--- src/rtl/dmem_port_arbiter_if.sv ---
// Bundle between the fetch unit, data cache, memory port and arbiter.
// The arbiter sits on the slave side; requesters and memory form the master side.
interface dmem_port_arbiter_if #(
  parameter int ADDR_W = 32
);
  logic              if_start;
  logic [ADDR_W-1:0] if_addr;
  logic              if_stop;
  logic [31:0]       if_rdata;
  logic              dc_start;
  logic              dc_second;
  logic              dc_we;
  logic [ADDR_W-1:0] dc_addr;
  logic [31:0]       dc_wdata;
  logic              dc_stop;
  logic [31:0]       dc_rdata;
  logic              mem_en;
  logic              mem_we;
  logic [ADDR_W-1:0] mem_addr;
  logic [31:0]       mem_wdata;
  logic [31:0]       mem_rdata;
  logic              busy;

  modport slave (
    input  if_start, if_addr,
    input  dc_start, dc_second, dc_we,
    input  dc_addr, dc_wdata,
    input  mem_rdata,
    output if_stop, if_rdata,
    output dc_stop, dc_rdata,
    output mem_en, mem_we,
    output mem_addr, mem_wdata,
    output busy
  );

  modport master (
    output if_start, if_addr,
    output dc_start, dc_second, dc_we,
    output dc_addr, dc_wdata,
    output mem_rdata,
    input  if_stop, if_rdata,
    input  dc_stop, dc_rdata,
    input  mem_en, mem_we,
    input  mem_addr, mem_wdata,
    input  busy
  );
endinterface

--- src/rtl/dmem_port_arbiter.sv ---
// Shares one fixed-latency data-memory port between fetch and the data
// cache, keeping the port locked across a cache writeback/refill pair.
module dmem_port_arbiter #(
  parameter int MEM_LATENCY = 3,
  parameter int ADDR_W      = 32
) (
  input logic               clk,
  input logic               rst_b,
  dmem_port_arbiter_if.slave bus
);

  typedef enum logic [1:0] {
    IDLE,
    ISSUE,
    WAIT,
    RESP
  } state_t;

  localparam logic       OWN_IF   = 1'b0;
  localparam logic       OWN_DC   = 1'b1;
  localparam logic [3:0] CNT_INIT = 4'(MEM_LATENCY - 1);

  state_t            state;
  logic              owner;
  logic              rr_ptr;
  logic              lock;
  logic              we_q;
  logic              second_q;
  logic [3:0]        cnt;
  logic [31:0]       if_rdata_q;
  logic [31:0]       dc_rdata_q;
  logic              req;
  logic              tie;
  logic              pick_dc;
  logic [ADDR_W-1:0] grant_addr;
  logic              resp_rd;

  always_comb begin
    req  = bus.if_start | bus.dc_start;
    tie  = bus.if_start & bus.dc_start & ~lock;
    if (lock && bus.dc_start)
      pick_dc = 1'b1;
    else if (tie)
      pick_dc = rr_ptr;
    else
      pick_dc = bus.dc_start;
    grant_addr = pick_dc ? bus.dc_addr : bus.if_addr;
  end

  // Read data is forwarded in the stop cycle, then held in the register.
  assign resp_rd = (state == RESP) && !we_q;
  assign bus.if_rdata =
    (resp_rd && owner == OWN_IF) ? bus.mem_rdata : if_rdata_q;
  assign bus.dc_rdata =
    (resp_rd && owner == OWN_DC) ? bus.mem_rdata : dc_rdata_q;

  always_ff @(posedge clk or negedge rst_b) begin
    if (!rst_b) begin
      state         <= IDLE;
      owner         <= OWN_IF;
      rr_ptr        <= OWN_DC;
      lock          <= 1'b0;
      we_q          <= 1'b0;
      second_q      <= 1'b0;
      cnt           <= '0;
      if_rdata_q    <= '0;
      dc_rdata_q    <= '0;
      bus.if_stop   <= 1'b0;
      bus.dc_stop   <= 1'b0;
      bus.mem_en    <= 1'b0;
      bus.mem_we    <= 1'b0;
      bus.mem_addr  <= '0;
      bus.mem_wdata <= '0;
      bus.busy      <= 1'b0;
    end else begin
      unique case (state)
        IDLE: begin
          if (lock && !bus.dc_start) lock <= 1'b0;
          if (req) begin
            if (tie) rr_ptr <= ~rr_ptr;
            owner         <= pick_dc;
            we_q          <= pick_dc & bus.dc_we;
            second_q      <= pick_dc & bus.dc_second;
            bus.mem_en    <= 1'b1;
            bus.mem_we    <= pick_dc & bus.dc_we;
            bus.mem_addr  <= grant_addr;
            bus.mem_wdata <= pick_dc ? bus.dc_wdata : '0;
            bus.busy      <= 1'b1;
            state         <= ISSUE;
          end
        end
        ISSUE: begin
          bus.mem_en <= 1'b0;
          bus.mem_we <= 1'b0;
          cnt        <= CNT_INIT;
          if (MEM_LATENCY == 1) begin
            bus.if_stop <= (owner == OWN_IF);
            bus.dc_stop <= (owner == OWN_DC);
            state       <= RESP;
          end else begin
            state <= WAIT;
          end
        end
        WAIT: begin
          cnt <= cnt - 4'd1;
          if (cnt == 4'd1) begin
            bus.if_stop <= (owner == OWN_IF);
            bus.dc_stop <= (owner == OWN_DC);
            state       <= RESP;
          end
        end
        RESP: begin
          bus.if_stop <= 1'b0;
          bus.dc_stop <= 1'b0;
          if (!we_q && owner == OWN_IF) if_rdata_q <= bus.mem_rdata;
          if (!we_q && owner == OWN_DC) dc_rdata_q <= bus.mem_rdata;
          lock     <= (owner == OWN_DC) & second_q;
          bus.busy <= 1'b0;
          state    <= IDLE;
        end
        default: state <= IDLE;
      endcase
    end
  end

endmodule
--- src/flat_wrapper.sv ---
// flat-port wrapper written by rule: the top's interface ports become plain ports
module dmem_port_arbiter_flat 
#(
  parameter int MEM_LATENCY = 3,
  parameter int ADDR_W      = 32
)
  (clk, rst_b, bus_if_start, bus_if_addr, bus_dc_start, bus_dc_second, bus_dc_we, bus_dc_addr, bus_dc_wdata, bus_mem_rdata, bus_if_stop, bus_if_rdata, bus_dc_stop, bus_dc_rdata, bus_mem_en, bus_mem_we, bus_mem_addr, bus_mem_wdata, bus_busy);
  dmem_port_arbiter_if #(.ADDR_W(ADDR_W)) bus_i ();
  input logic clk;
  input logic rst_b;
  input wire logic [$bits(bus_i.if_start)-1:0] bus_if_start;
  input wire logic [$bits(bus_i.if_addr)-1:0] bus_if_addr;
  input wire logic [$bits(bus_i.dc_start)-1:0] bus_dc_start;
  input wire logic [$bits(bus_i.dc_second)-1:0] bus_dc_second;
  input wire logic [$bits(bus_i.dc_we)-1:0] bus_dc_we;
  input wire logic [$bits(bus_i.dc_addr)-1:0] bus_dc_addr;
  input wire logic [$bits(bus_i.dc_wdata)-1:0] bus_dc_wdata;
  input wire logic [$bits(bus_i.mem_rdata)-1:0] bus_mem_rdata;
  output wire logic [$bits(bus_i.if_stop)-1:0] bus_if_stop;
  output wire logic [$bits(bus_i.if_rdata)-1:0] bus_if_rdata;
  output wire logic [$bits(bus_i.dc_stop)-1:0] bus_dc_stop;
  output wire logic [$bits(bus_i.dc_rdata)-1:0] bus_dc_rdata;
  output wire logic [$bits(bus_i.mem_en)-1:0] bus_mem_en;
  output wire logic [$bits(bus_i.mem_we)-1:0] bus_mem_we;
  output wire logic [$bits(bus_i.mem_addr)-1:0] bus_mem_addr;
  output wire logic [$bits(bus_i.mem_wdata)-1:0] bus_mem_wdata;
  output wire logic [$bits(bus_i.busy)-1:0] bus_busy;
  assign bus_i.if_start = bus_if_start;
  assign bus_i.if_addr = bus_if_addr;
  assign bus_i.dc_start = bus_dc_start;
  assign bus_i.dc_second = bus_dc_second;
  assign bus_i.dc_we = bus_dc_we;
  assign bus_i.dc_addr = bus_dc_addr;
  assign bus_i.dc_wdata = bus_dc_wdata;
  assign bus_i.mem_rdata = bus_mem_rdata;
  assign bus_if_stop = bus_i.if_stop;
  assign bus_if_rdata = bus_i.if_rdata;
  assign bus_dc_stop = bus_i.dc_stop;
  assign bus_dc_rdata = bus_i.dc_rdata;
  assign bus_mem_en = bus_i.mem_en;
  assign bus_mem_we = bus_i.mem_we;
  assign bus_mem_addr = bus_i.mem_addr;
  assign bus_mem_wdata = bus_i.mem_wdata;
  assign bus_busy = bus_i.busy;
  dmem_port_arbiter #(.MEM_LATENCY(MEM_LATENCY), .ADDR_W(ADDR_W)) u_core (.clk(clk), .rst_b(rst_b), .bus(bus_i));
endmodule
--- config.mk ---
export PLATFORM = asap7
export DESIGN_NAME = dmem_port_arbiter_flat
export DESIGN_NICKNAME = d
export VERILOG_FILES = /design/src/rtl/dmem_port_arbiter_if.sv /design/src/rtl/dmem_port_arbiter.sv /design/src/flat_wrapper.sv
export SDC_FILE = /design/constraint.sdc
export NUM_CORES = 1
export LEC_CHECK = 0
export BUFFER_PORTS_ARGS = -buffer_cell BUFx2_ASAP7_75t_R
export CAP_MARGIN = 5
export CORE_ASPECT_RATIO = 0.7
export CORE_MARGIN = 2
export CORE_UTILIZATION = 55
export CORNER = TC
export CTS_CLUSTER_SIZE = 20
export DETAILED_ROUTE_END_ITERATION = 10
export HOLD_SLACK_MARGIN = 15.0
export PLACE_DENSITY = 0.88
export SETUP_SLACK_MARGIN = 40.0
export SLEW_MARGIN = 20
export SYNTH_ARGS = -nofsm -noshare
export SYNTH_HDL_FRONTEND = slang
export SYNTH_SLANG_ARGS = --single-unit
--- constraint.sdc ---
# times in ps, capacitances in fF
create_clock -name clk -period 590 [get_ports clk]
set_clock_uncertainty 5 [all_clocks]
set_input_delay 88.5 -clock clk [delete_from_list [all_inputs] [get_ports clk]]
set_output_delay 88.5 -clock clk [all_outputs]
set_load 5 [all_outputs]
-- Word level (Yosys, flattened, before mapping)
Index checks and enable logic that the tools add are counted.
W data, S select, Z words.
- muxes and demuxes: 21
- add/sub/neg operators: 1
- equality and inequality tests: 7
- reduce and logical (&&, ||, !) cells: 23
- bitwise logic cells: 9
- operator list (kind ; count):
    $mux W32 ; 4
    $reduce_and A2 Y1 ; 8
    $pmux W1 S2 ; 6
    $pmux W2 S4 ; 1
    $pmux W4 S2 ; 1
    $reduce_bool A2 Y1 ; 4
    $logic_and A1 B1 Y1 ; 7
    $mux W1 ; 7
    $ne A2 B1 Y1 const B ; 3
    $and A1 B1 Y1 ; 5
    $eq A2 B2 Y1 const B ; 2
    $eq A4 B1 Y1 const B ; 1
    $mux W2 ; 2
    $sub A4 B1 Y4 const B ; 1
    $not A1 Y1 ; 3
    $reduce_and A3 Y1 ; 1
    $eq A2 B1 Y1 const B ; 1
    $logic_not A1 Y1 ; 2
    $logic_not A2 Y1 ; 1
    $or A1 B1 Y1 ; 1
- output and inout port bits: 133
- flip-flop bits (word level): 144
- input bits: 134
- logic and storage cells: 77

-- Depth between registers and ports, before layout
Gate-level depths: netlist of run 1.
- depth after elaboration: 7
- mapped depth: 6
- mapped depth without buffers: 4

-- Least setup slack after synthesis of run 1
No wires, ideal clock.
- path type: reg2out
- start: register u_core.state[0]
- end: output bus_dc_rdata[10]
- arrival: 250.3 ps
- stages on the path, launching flop included: 7
- path buffers: 2
- setup slack: 246.2 ps
- data required time: 496.5 ps
- cell sequence: DFFASRHQNx1 -> NOR2x1 -> AND3x1 -> BUFx2 -> BUFx2 -> NOR2x1 -> AO21x1
- cells in the longest elaborated chain, start to end: 4
- RTL lines (what ; line ; RTL):
    start: declaration ; dmem_port_arbiter.sv:23 ; state_t state;
    start signal: assignment ; dmem_port_arbiter.sv:59 ; state <= IDLE;
    start signal: assignment ; dmem_port_arbiter.sv:89 ; state <= ISSUE;
    start signal: assignment ; dmem_port_arbiter.sv:99 ; state <= RESP;
    $eq A2 B2 Y1 ; dmem_port_arbiter.sv:51 ; assign resp_rd = (state == RESP) && !we_q;
    $logic_and A1 B1 Y1 ; dmem_port_arbiter.sv:51 ;
    $logic_and A1 B1 Y1 ; dmem_port_arbiter.sv:55 ; (resp_rd && owner == OWN_DC) ? bus.mem_rdata : dc_rdata_q;
    $mux W32 ; dmem_port_arbiter.sv:55 ;
    end: declaration ; flat_wrapper.sv:22 ; output wire logic [$bits(bus_i.dc_rdata)-1:0] bus_dc_rdata;
Every way passes these cells.

-- Worst setup path in the final report of run 1
- start: register u_core.state[1]
- end: output bus_if_rdata[5]
- cells in the longest elaborated chain, start to end: 4
- RTL lines (what ; line ; RTL):
    $eq A2 B2 Y1 ; dmem_port_arbiter.sv:51 ;
    $logic_and A1 B1 Y1 ; dmem_port_arbiter.sv:51 ;
    $logic_and A1 B1 Y1 ; dmem_port_arbiter.sv:53 ; (resp_rd && owner == OWN_IF) ? bus.mem_rdata : if_rdata_q;
    $mux W32 ; dmem_port_arbiter.sv:53 ;
    end: declaration ; flat_wrapper.sv:20 ; output wire logic [$bits(bus_i.if_rdata)-1:0] bus_if_rdata;
Every way passes these cells.

==> results.md, run 1 <==
* Sequential fraction of the synthesis area at 0.6000
* GR Overflow Total at 0
* PwrDens at ~13,000 nW/um2
* DRT Wirelength at 2510 um
* Maximum fanout along the worst path at 29
* Clk buf depth at 2
* H-tree Lvls at 4
* HPWL after detailed placement at 1843 um
* Crit share post-route at 0.8766
* Final non-filler cell total at 1,090
* Most area-consuming cells after synthesis: DFFASRHQNx1 60%, AO21x1 7.0%, OR3x1 6.6%
* Pwr Total at 1.649 mW
* Grt M4 use at 0.07960
* Routed length per instance at 2.303 um
* Initial Utilization at 0.5654
* Clock root cell: BUFx4
* Cells after synthesis at 568
* Routed vias at roughly 7,500
* Max-Cap Viols at 0
* CTS tree: built
* Row count at 39
* Chip height at 14.76 um
* Clock Latency Late Sink at 84 ps
* Synth top area share at 0.6000
* Residual DRC at 0
* Share of layout cells above drive strength 1 at 0.3785
* Largest net degree at the start of global routing at 93
* Fin. Hold Viols at 0
* Top Usage Layer GRT: M2
* Initial DRT Pass Iterations at 4
* Synth warn at 1
* Final Util at 0.7826
* RSZ-0062 raised after global routing: false
* Post-DRT Antenna Nets at 0
* Clock Pin Slew Worst Setup and Hold Paths at 16 ps
* Yosys reg bits at 144
* Synth unique cells at 28
* TritonCTS Sinks at between 100 and 150
* Post-synth top cells: 144 x DFFASRHQNx1, 80 x INVx1, 73 x AO21x1
* Static leakage at 81.01 nW
* CP startpoint kind: flip-flop
* Crit end category: output port
* Final Max Tran Viols at 0
* Setup TNS at 0 ps
* CORE AREA at between 150 and 200 um2
* Filler instances at 735
* Synthesized area at 90.98 um2
* Placed cell area at ~120 um2
* Max VDD drop at 0.006519 V
* GR Util M2 at 0.2021
* Top-count cell post-synth: DFFASRHQNx1
* CP Data Required Time at 497 ps
* Kind of critical path: flip-flop to output port
* Die span in x at 19.37 um
* Dpl cells at around 1,000
* Via density at 6.855
* Die area at 285.9 um2
* Max-slew headroom at 0.2953
* TritonCTS buffer count at 17
* Largest area contributor in the netlist: DFFASRHQNx1
* N_diodes at 0
* Number of global-route vias before repair at 6,446
* Total track usage at 0.09937
* Highest Clock Rate at 1933 MHz
* GR Layer Usage M3 at 0.1676
* Final setup fails at 0
* Slew @ Worst Pin at 225.5 ps
* Drt first-iter violations at 278
* Num ports at 267
* Hold Path Class: input pin to flip-flop
* Main flop type after synthesis: DFFASRHQNx1
* P&R area growth vs syn at 38.43%
* Final min period at ~520 ps
* Nets@finish at 1,133
* Status: finished clean
* Worst EP arrival at 424 ps
* Syn avg cell area at ~0.16 um2
* I/O Buffers at 266
* Final instance area at 125.9 um2
* First-pass GRT wire length at 3572 um
* Post-synth ARST share at 1.000
* RD Place Congestion at 0.5672
==> worst max-delay path: stages, from the launching register on <==
cell and delay [ps]:
DFFASRHQNx1 99, NOR2x1 37, AND3x2 64, BUFx6f 42
NOR2x1 20, AO21x1 28, BUFx2 30
==> cells in the final DEF (no fill, tap or decap), types with 4 or more instances in the layout <==
cell type	instances
AND3x1	5
AO21x1	73
AO22x1	33
BUFx10	16
BUFx2	299
BUFx6f	4
DFFASRHQNx1	144
INVx1	80
INVx4	4
NOR2x1	65
OA211x2	33
OR3x1	69
TIEHIx1	144
==> kinds of logic after synthesis <==
kind of cell | count (synthesis) | synth area share
AOI/OAI and AO/OA | 150 | 0.1747
and+or+nand+nor | 150 | 0.1460
DFF | 144 | 0.6000
buffers and inverters | 120 | 0.07356
xor gates and xnor gates | 3 | 0.005288
other | 1 | 0.0004808
==> area by class of cell <==
type,count,area [um2],share of cell area
tie,144,6.299,0.05001
clock buffer,18,3.441,0.02732
clock inverter,14,2.566,0.02038
inverter,81,3.558,0.02825
timing repair buffer,308,23.55,0.1870
multi-input combinational,303,29.67,0.2356
tap,78,2.274,0.01806
sequential,144,54.59,0.4334
==> metal layers <==
metal | part of all wire | routed length (um)
M2 | 0.30 | 744
M3 | 0.42 | 1057
M4 | 0.20 | 492
M5 | 0.086 | 215
M6 | 0 | 0
M7 | 0 | 0
==> through the flow <==
stage	setup WS, ps	hold WS [ps]
6_report	72.79	18.36
3_5_place_dp	140.3	52.92
2_1_floorplan	246.2	50.14
5_1_grt	60.07	15.60
4_1_cts	48.15	15.05
3_3_place_gp	150.9	52.60
==> flip-flops by register name, indices dropped and copies added (netlist names), 2 cells and up <==
name,cells
u_core.bus.mem_addr,32
u_core.bus.mem_wdata,32
u_core.cnt,4
u_core.dc_rdata_q,32
u_core.if_rdata_q,32
u_core.state,2
==> power by group <==
part	internal [mW]	switching, mW
sequential	0.469	0.0618
clock	0.136	0.134
combinational	0.323	0.526
==> repair_timing <==
item                                    in CTS  in global routing
setup buffers                                0                  0
endpoints found under the setup margin       0                 15
hold buffers                                 2                 31
hold endpoints to repair                     2                 36
gates resized for setup                      0                  1
==> worst paths after layout <==
check | from | endpoint | slack [ps] | cells after the start
worst max-delay path | u_core.state[1] | bus_if_rdata[5] | 73 | 6
worst min-delay path | bus_dc_wdata[27] | u_core.bus.mem_wdata[27] | 18 | 2
worst max register to register | u_core.state[1] | u_core.bus.mem_addr[24] | 235 | 5
worst min register to register | u_core.bus.dc_stop | u_core.bus.dc_stop | 52 | 1
max in group asynchronous | rst_b | u_core.bus.mem_wdata[15] | 443 | 4
min in group asynchronous | rst_b | u_core.if_rdata_q[14] | 38 | 3
Note: power is estimated with default switching activity, not from simulation.
==> run 2: changes to the inputs <==
--- a/config.mk
+++ b/config.mk
@@ -9,12 +9,13 @@
 export CAP_MARGIN = 5
 export CORE_ASPECT_RATIO = 0.7
 export CORE_MARGIN = 2
-export CORE_UTILIZATION = 55
+export CORE_UTILIZATION = 56
 export CORNER = TC
+export CTS_BUF_LIST = BUFx8_ASAP7_75t_R
 export CTS_CLUSTER_SIZE = 20
 export DETAILED_ROUTE_END_ITERATION = 10
 export HOLD_SLACK_MARGIN = 15.0
-export PLACE_DENSITY = 0.88
+export PLACE_DENSITY = 0.89
 export SETUP_SLACK_MARGIN = 40.0
 export SLEW_MARGIN = 20
 export SYNTH_ARGS = -nofsm -noshare
==> results.md, run 2 (synthesis results as in run 1) <==
* Status: finished clean (unchanged)
* Final non-filler cell total at 1,051 (was 1,090)
* Slew @ Worst Pin at 237.7 ps (was 225.5 ps)
* CP Data Required Time at 497 ps (about the same)
* Residual DRC at 0 (unchanged)
* Final Max Tran Viols at 0 (unchanged)
* Post-route setup slack at 99.63 ps (was 72.79 ps)
* Worst path cell trace: NOR2x1, AND3x1, BUFx6f, NOR2x1, AO21x1, BUFx2 (was NOR2x1, AND3x2, BUFx6f, NOR2x1, AO21x1, BUFx2)
* Drt first-iter violations at 259 (was 278)
* Max Used Layer: M5
* Die area at 282.0 um2 (was 285.9 um2)
* Clock Latency Late Sink at 67 ps (was 84 ps)
* Initial DRT Pass Iterations at 4 (unchanged)
* Post-DRT Antenna Nets at 0 (unchanged)
* Hold Path Class: input pin to flip-flop (unchanged)
* Most frequent cells in the layout: 265 x BUFx2, 144 x DFFASRHQNx1, 144 x TIEHIx1 (was 299 x BUFx2, 144 x DFFASRHQNx1, 144 x TIEHIx1)
* Commonest non-fill, non-tap cell in the layout: BUFx2 (unchanged)
* P&R area growth vs syn at 32.96% (was 38.43%)
* Dpl cells at 1,019 (was 1,023)
* Num ports at 267 (unchanged)
* First-pass GRT wire length at 3674 um (was 3572 um)
* WL M2 at 681 um (was 744 um)
* WHS at 34.44 ps (was 18.36 ps)
* HP Start: bus_dc_second (was bus_dc_wdata[27])
* CORE AREA at 155.7 um2 (was 160.9 um2)
* Routed vias at 7,180 (was 7,472)
* TritonCTS buffer count at 17 (unchanged)
* Pwr Total at 1.598 mW (was 1.649 mW)
* Largest net degree at the start of global routing at 81 (was 93)
* Worst EP arrival at 397 ps (was 424 ps)
* GR Overflow Total at 0 (unchanged)
* Placed cell area at 116.4 um2 (was 116.6 um2)
* Final setup fails at 0 (unchanged)
* Filler instances at 812 (was 735)
* Final instance area at 121.0 um2 (was 125.9 um2)
* Final Util at 0.7770 (was 0.7826)
* RD Place Congestion at 0.5634 (was 0.5672)
* Initial Utilization at 0.5844 (was 0.5654)
* Min-Delay Path Depth at 2 (unchanged)
* Share of layout cells above drive strength 1 at 0.3538 (was 0.3785)
* HPWL after detailed placement at 1851 um (was 1843 um)
* Max VDD drop at 0.006694 V (was 0.006519 V)
* PwrDens at 13,210 nW/um2 (was 13,090 nW/um2)
* R2r startpoint: u_core.state[0] (was u_core.state[1])
* DRT Wirelength at 2407 um (was 2510 um)
* Nets@finish at 1,096 (was 1,133)
* Crit-path slowest cell: DFFASRHQNx1 (unchanged)
* H-tree Lvls at 4 (unchanged)
* Multi-input gate area at 29.66 um2 (was 29.67 um2)
* Fin. Hold Viols at 0 (unchanged)
* Crit end category: output port (unchanged)
* Cell mode on critical path: NOR2x1 (unchanged)
* Clock root cell: BUFx8 (was BUFx4)
* N_diodes at 0 (unchanged)
* Crit share post-route at 0.8311 (was 0.8766)
* Via density at 6.832 (was 6.855)
* Maximum fanout along the worst path at 64 (was 29)
* Highest Clock Rate at 2039 MHz (was 1933 MHz)
* Clock Pin Slew Worst Setup and Hold Paths at 18 ps (was 16 ps)
* Setup TNS at 0 ps (unchanged)
* Static leakage at 75.63 nW (was 81.01 nW)
* Kind of critical path: flip-flop to output port (unchanged)
* WL M4 at 473 um (was 492 um)
* Chip height at 14.66 um (was 14.76 um)
* Setup bufs post-CTS at 0 (unchanged)
* Reg area at 54.59 um2 (unchanged)
* Number of global-route vias before repair at 6,657 (was 6,446)
* I/O Buffers at 266 (unchanged)
* TritonCTS Sinks at 144 (unchanged)
* CP Launch Point: u_core.state[0] (was u_core.state[1])
* Crit-path max cell delay at 104 ps (was 99 ps)
* Clk buf depth at 2 (unchanged)
* Worst R2R Path Depth at 5 (unchanged)
* DR WL M3 at 1010 um (was 1057 um)
* Routed length per instance at 2.290 um (was 2.303 um)
* Max-slew headroom at 0.2572 (was 0.2953)
* Total track usage at 0.1029 (was 0.09937)
* CP startpoint kind: flip-flop (unchanged)
* Die span in x at 19.23 um (was 19.37 um)
* Final min period at 490.4 ps (was 517.2 ps)
* Post_cts resized at 0 (unchanged)
* Placement Setup Slack at 179.5 ps (was 140.3 ps)
* Max-Cap Viols at 0 (unchanged)
* CTS Hold Bufs at 0 (was 2)
* Row count at 38 (was 39)
* CTS tree: built (unchanged)
* RSZ-0062 raised after global routing: false (unchanged)
## run 2: cell count changes in the layout (fill, tap and decap cells not counted), moves of 2 or more
cell          previous run  this run
BUFx2                  299       265
BUFx8                    0        17
BUFx10                  16         0
CKINVDCx5p33             3         0
INVx2                    1         4
INVx3                    0         3
BUFx24                   2         0
BUFx3                    3         1
INVx4                    4         2
## run 2: layout make-up
type                       count  share of cell area
tap                           76             0.01832
clock buffer                  17             0.02459
clock inverter                15             0.01314
sequential                   144              0.4512
tie                          144             0.05207
timing repair buffer         271              0.1661
multi-input combinational    303              0.2451
inverter                      81             0.02941
## run 2: final timing paths
kind                            slack, ps                       end
worst min-delay path                   34           u_core.second_q
worst min register to register         52        u_core.bus.if_stop
worst max-delay path                  100          bus_if_rdata[10]
worst max register to register        188   u_core.bus.mem_addr[20]
min in group asynchronous              41  u_core.bus.mem_wdata[12]
max in group asynchronous             408     u_core.if_rdata_q[11]
## run 2: layer usage
layer | vias to the layer above | GRT usage
M1 | 2548 | -
M2 | 3702 | 0.2025
M3 | 750 | 0.1761
M4 | 180 | 0.08041
M5 | 0 | 0.05842
M6 | 0 | 0
M7 | - | 0
## run 2: critical path: cells and delay by family, from the launching register on
family | cells | cell delay [ps]
compound gates | 1 | 29
buf+inv | 2 | 76
flops | 1 | 104
simple gates | 3 | 98
## run 2: where the power goes
group / total (mW) / switching [mW] / leakage [nW] / internal [mW]
Combinational: 0.835 / 0.518 / 45.3 / 0.317
Sequential: 0.532 / 0.0638 / 24.7 / 0.469
Clock: 0.231 / 0.120 / 5.69 / 0.111
Total: 1.60 / 0.702 / 75.6 / 0.896
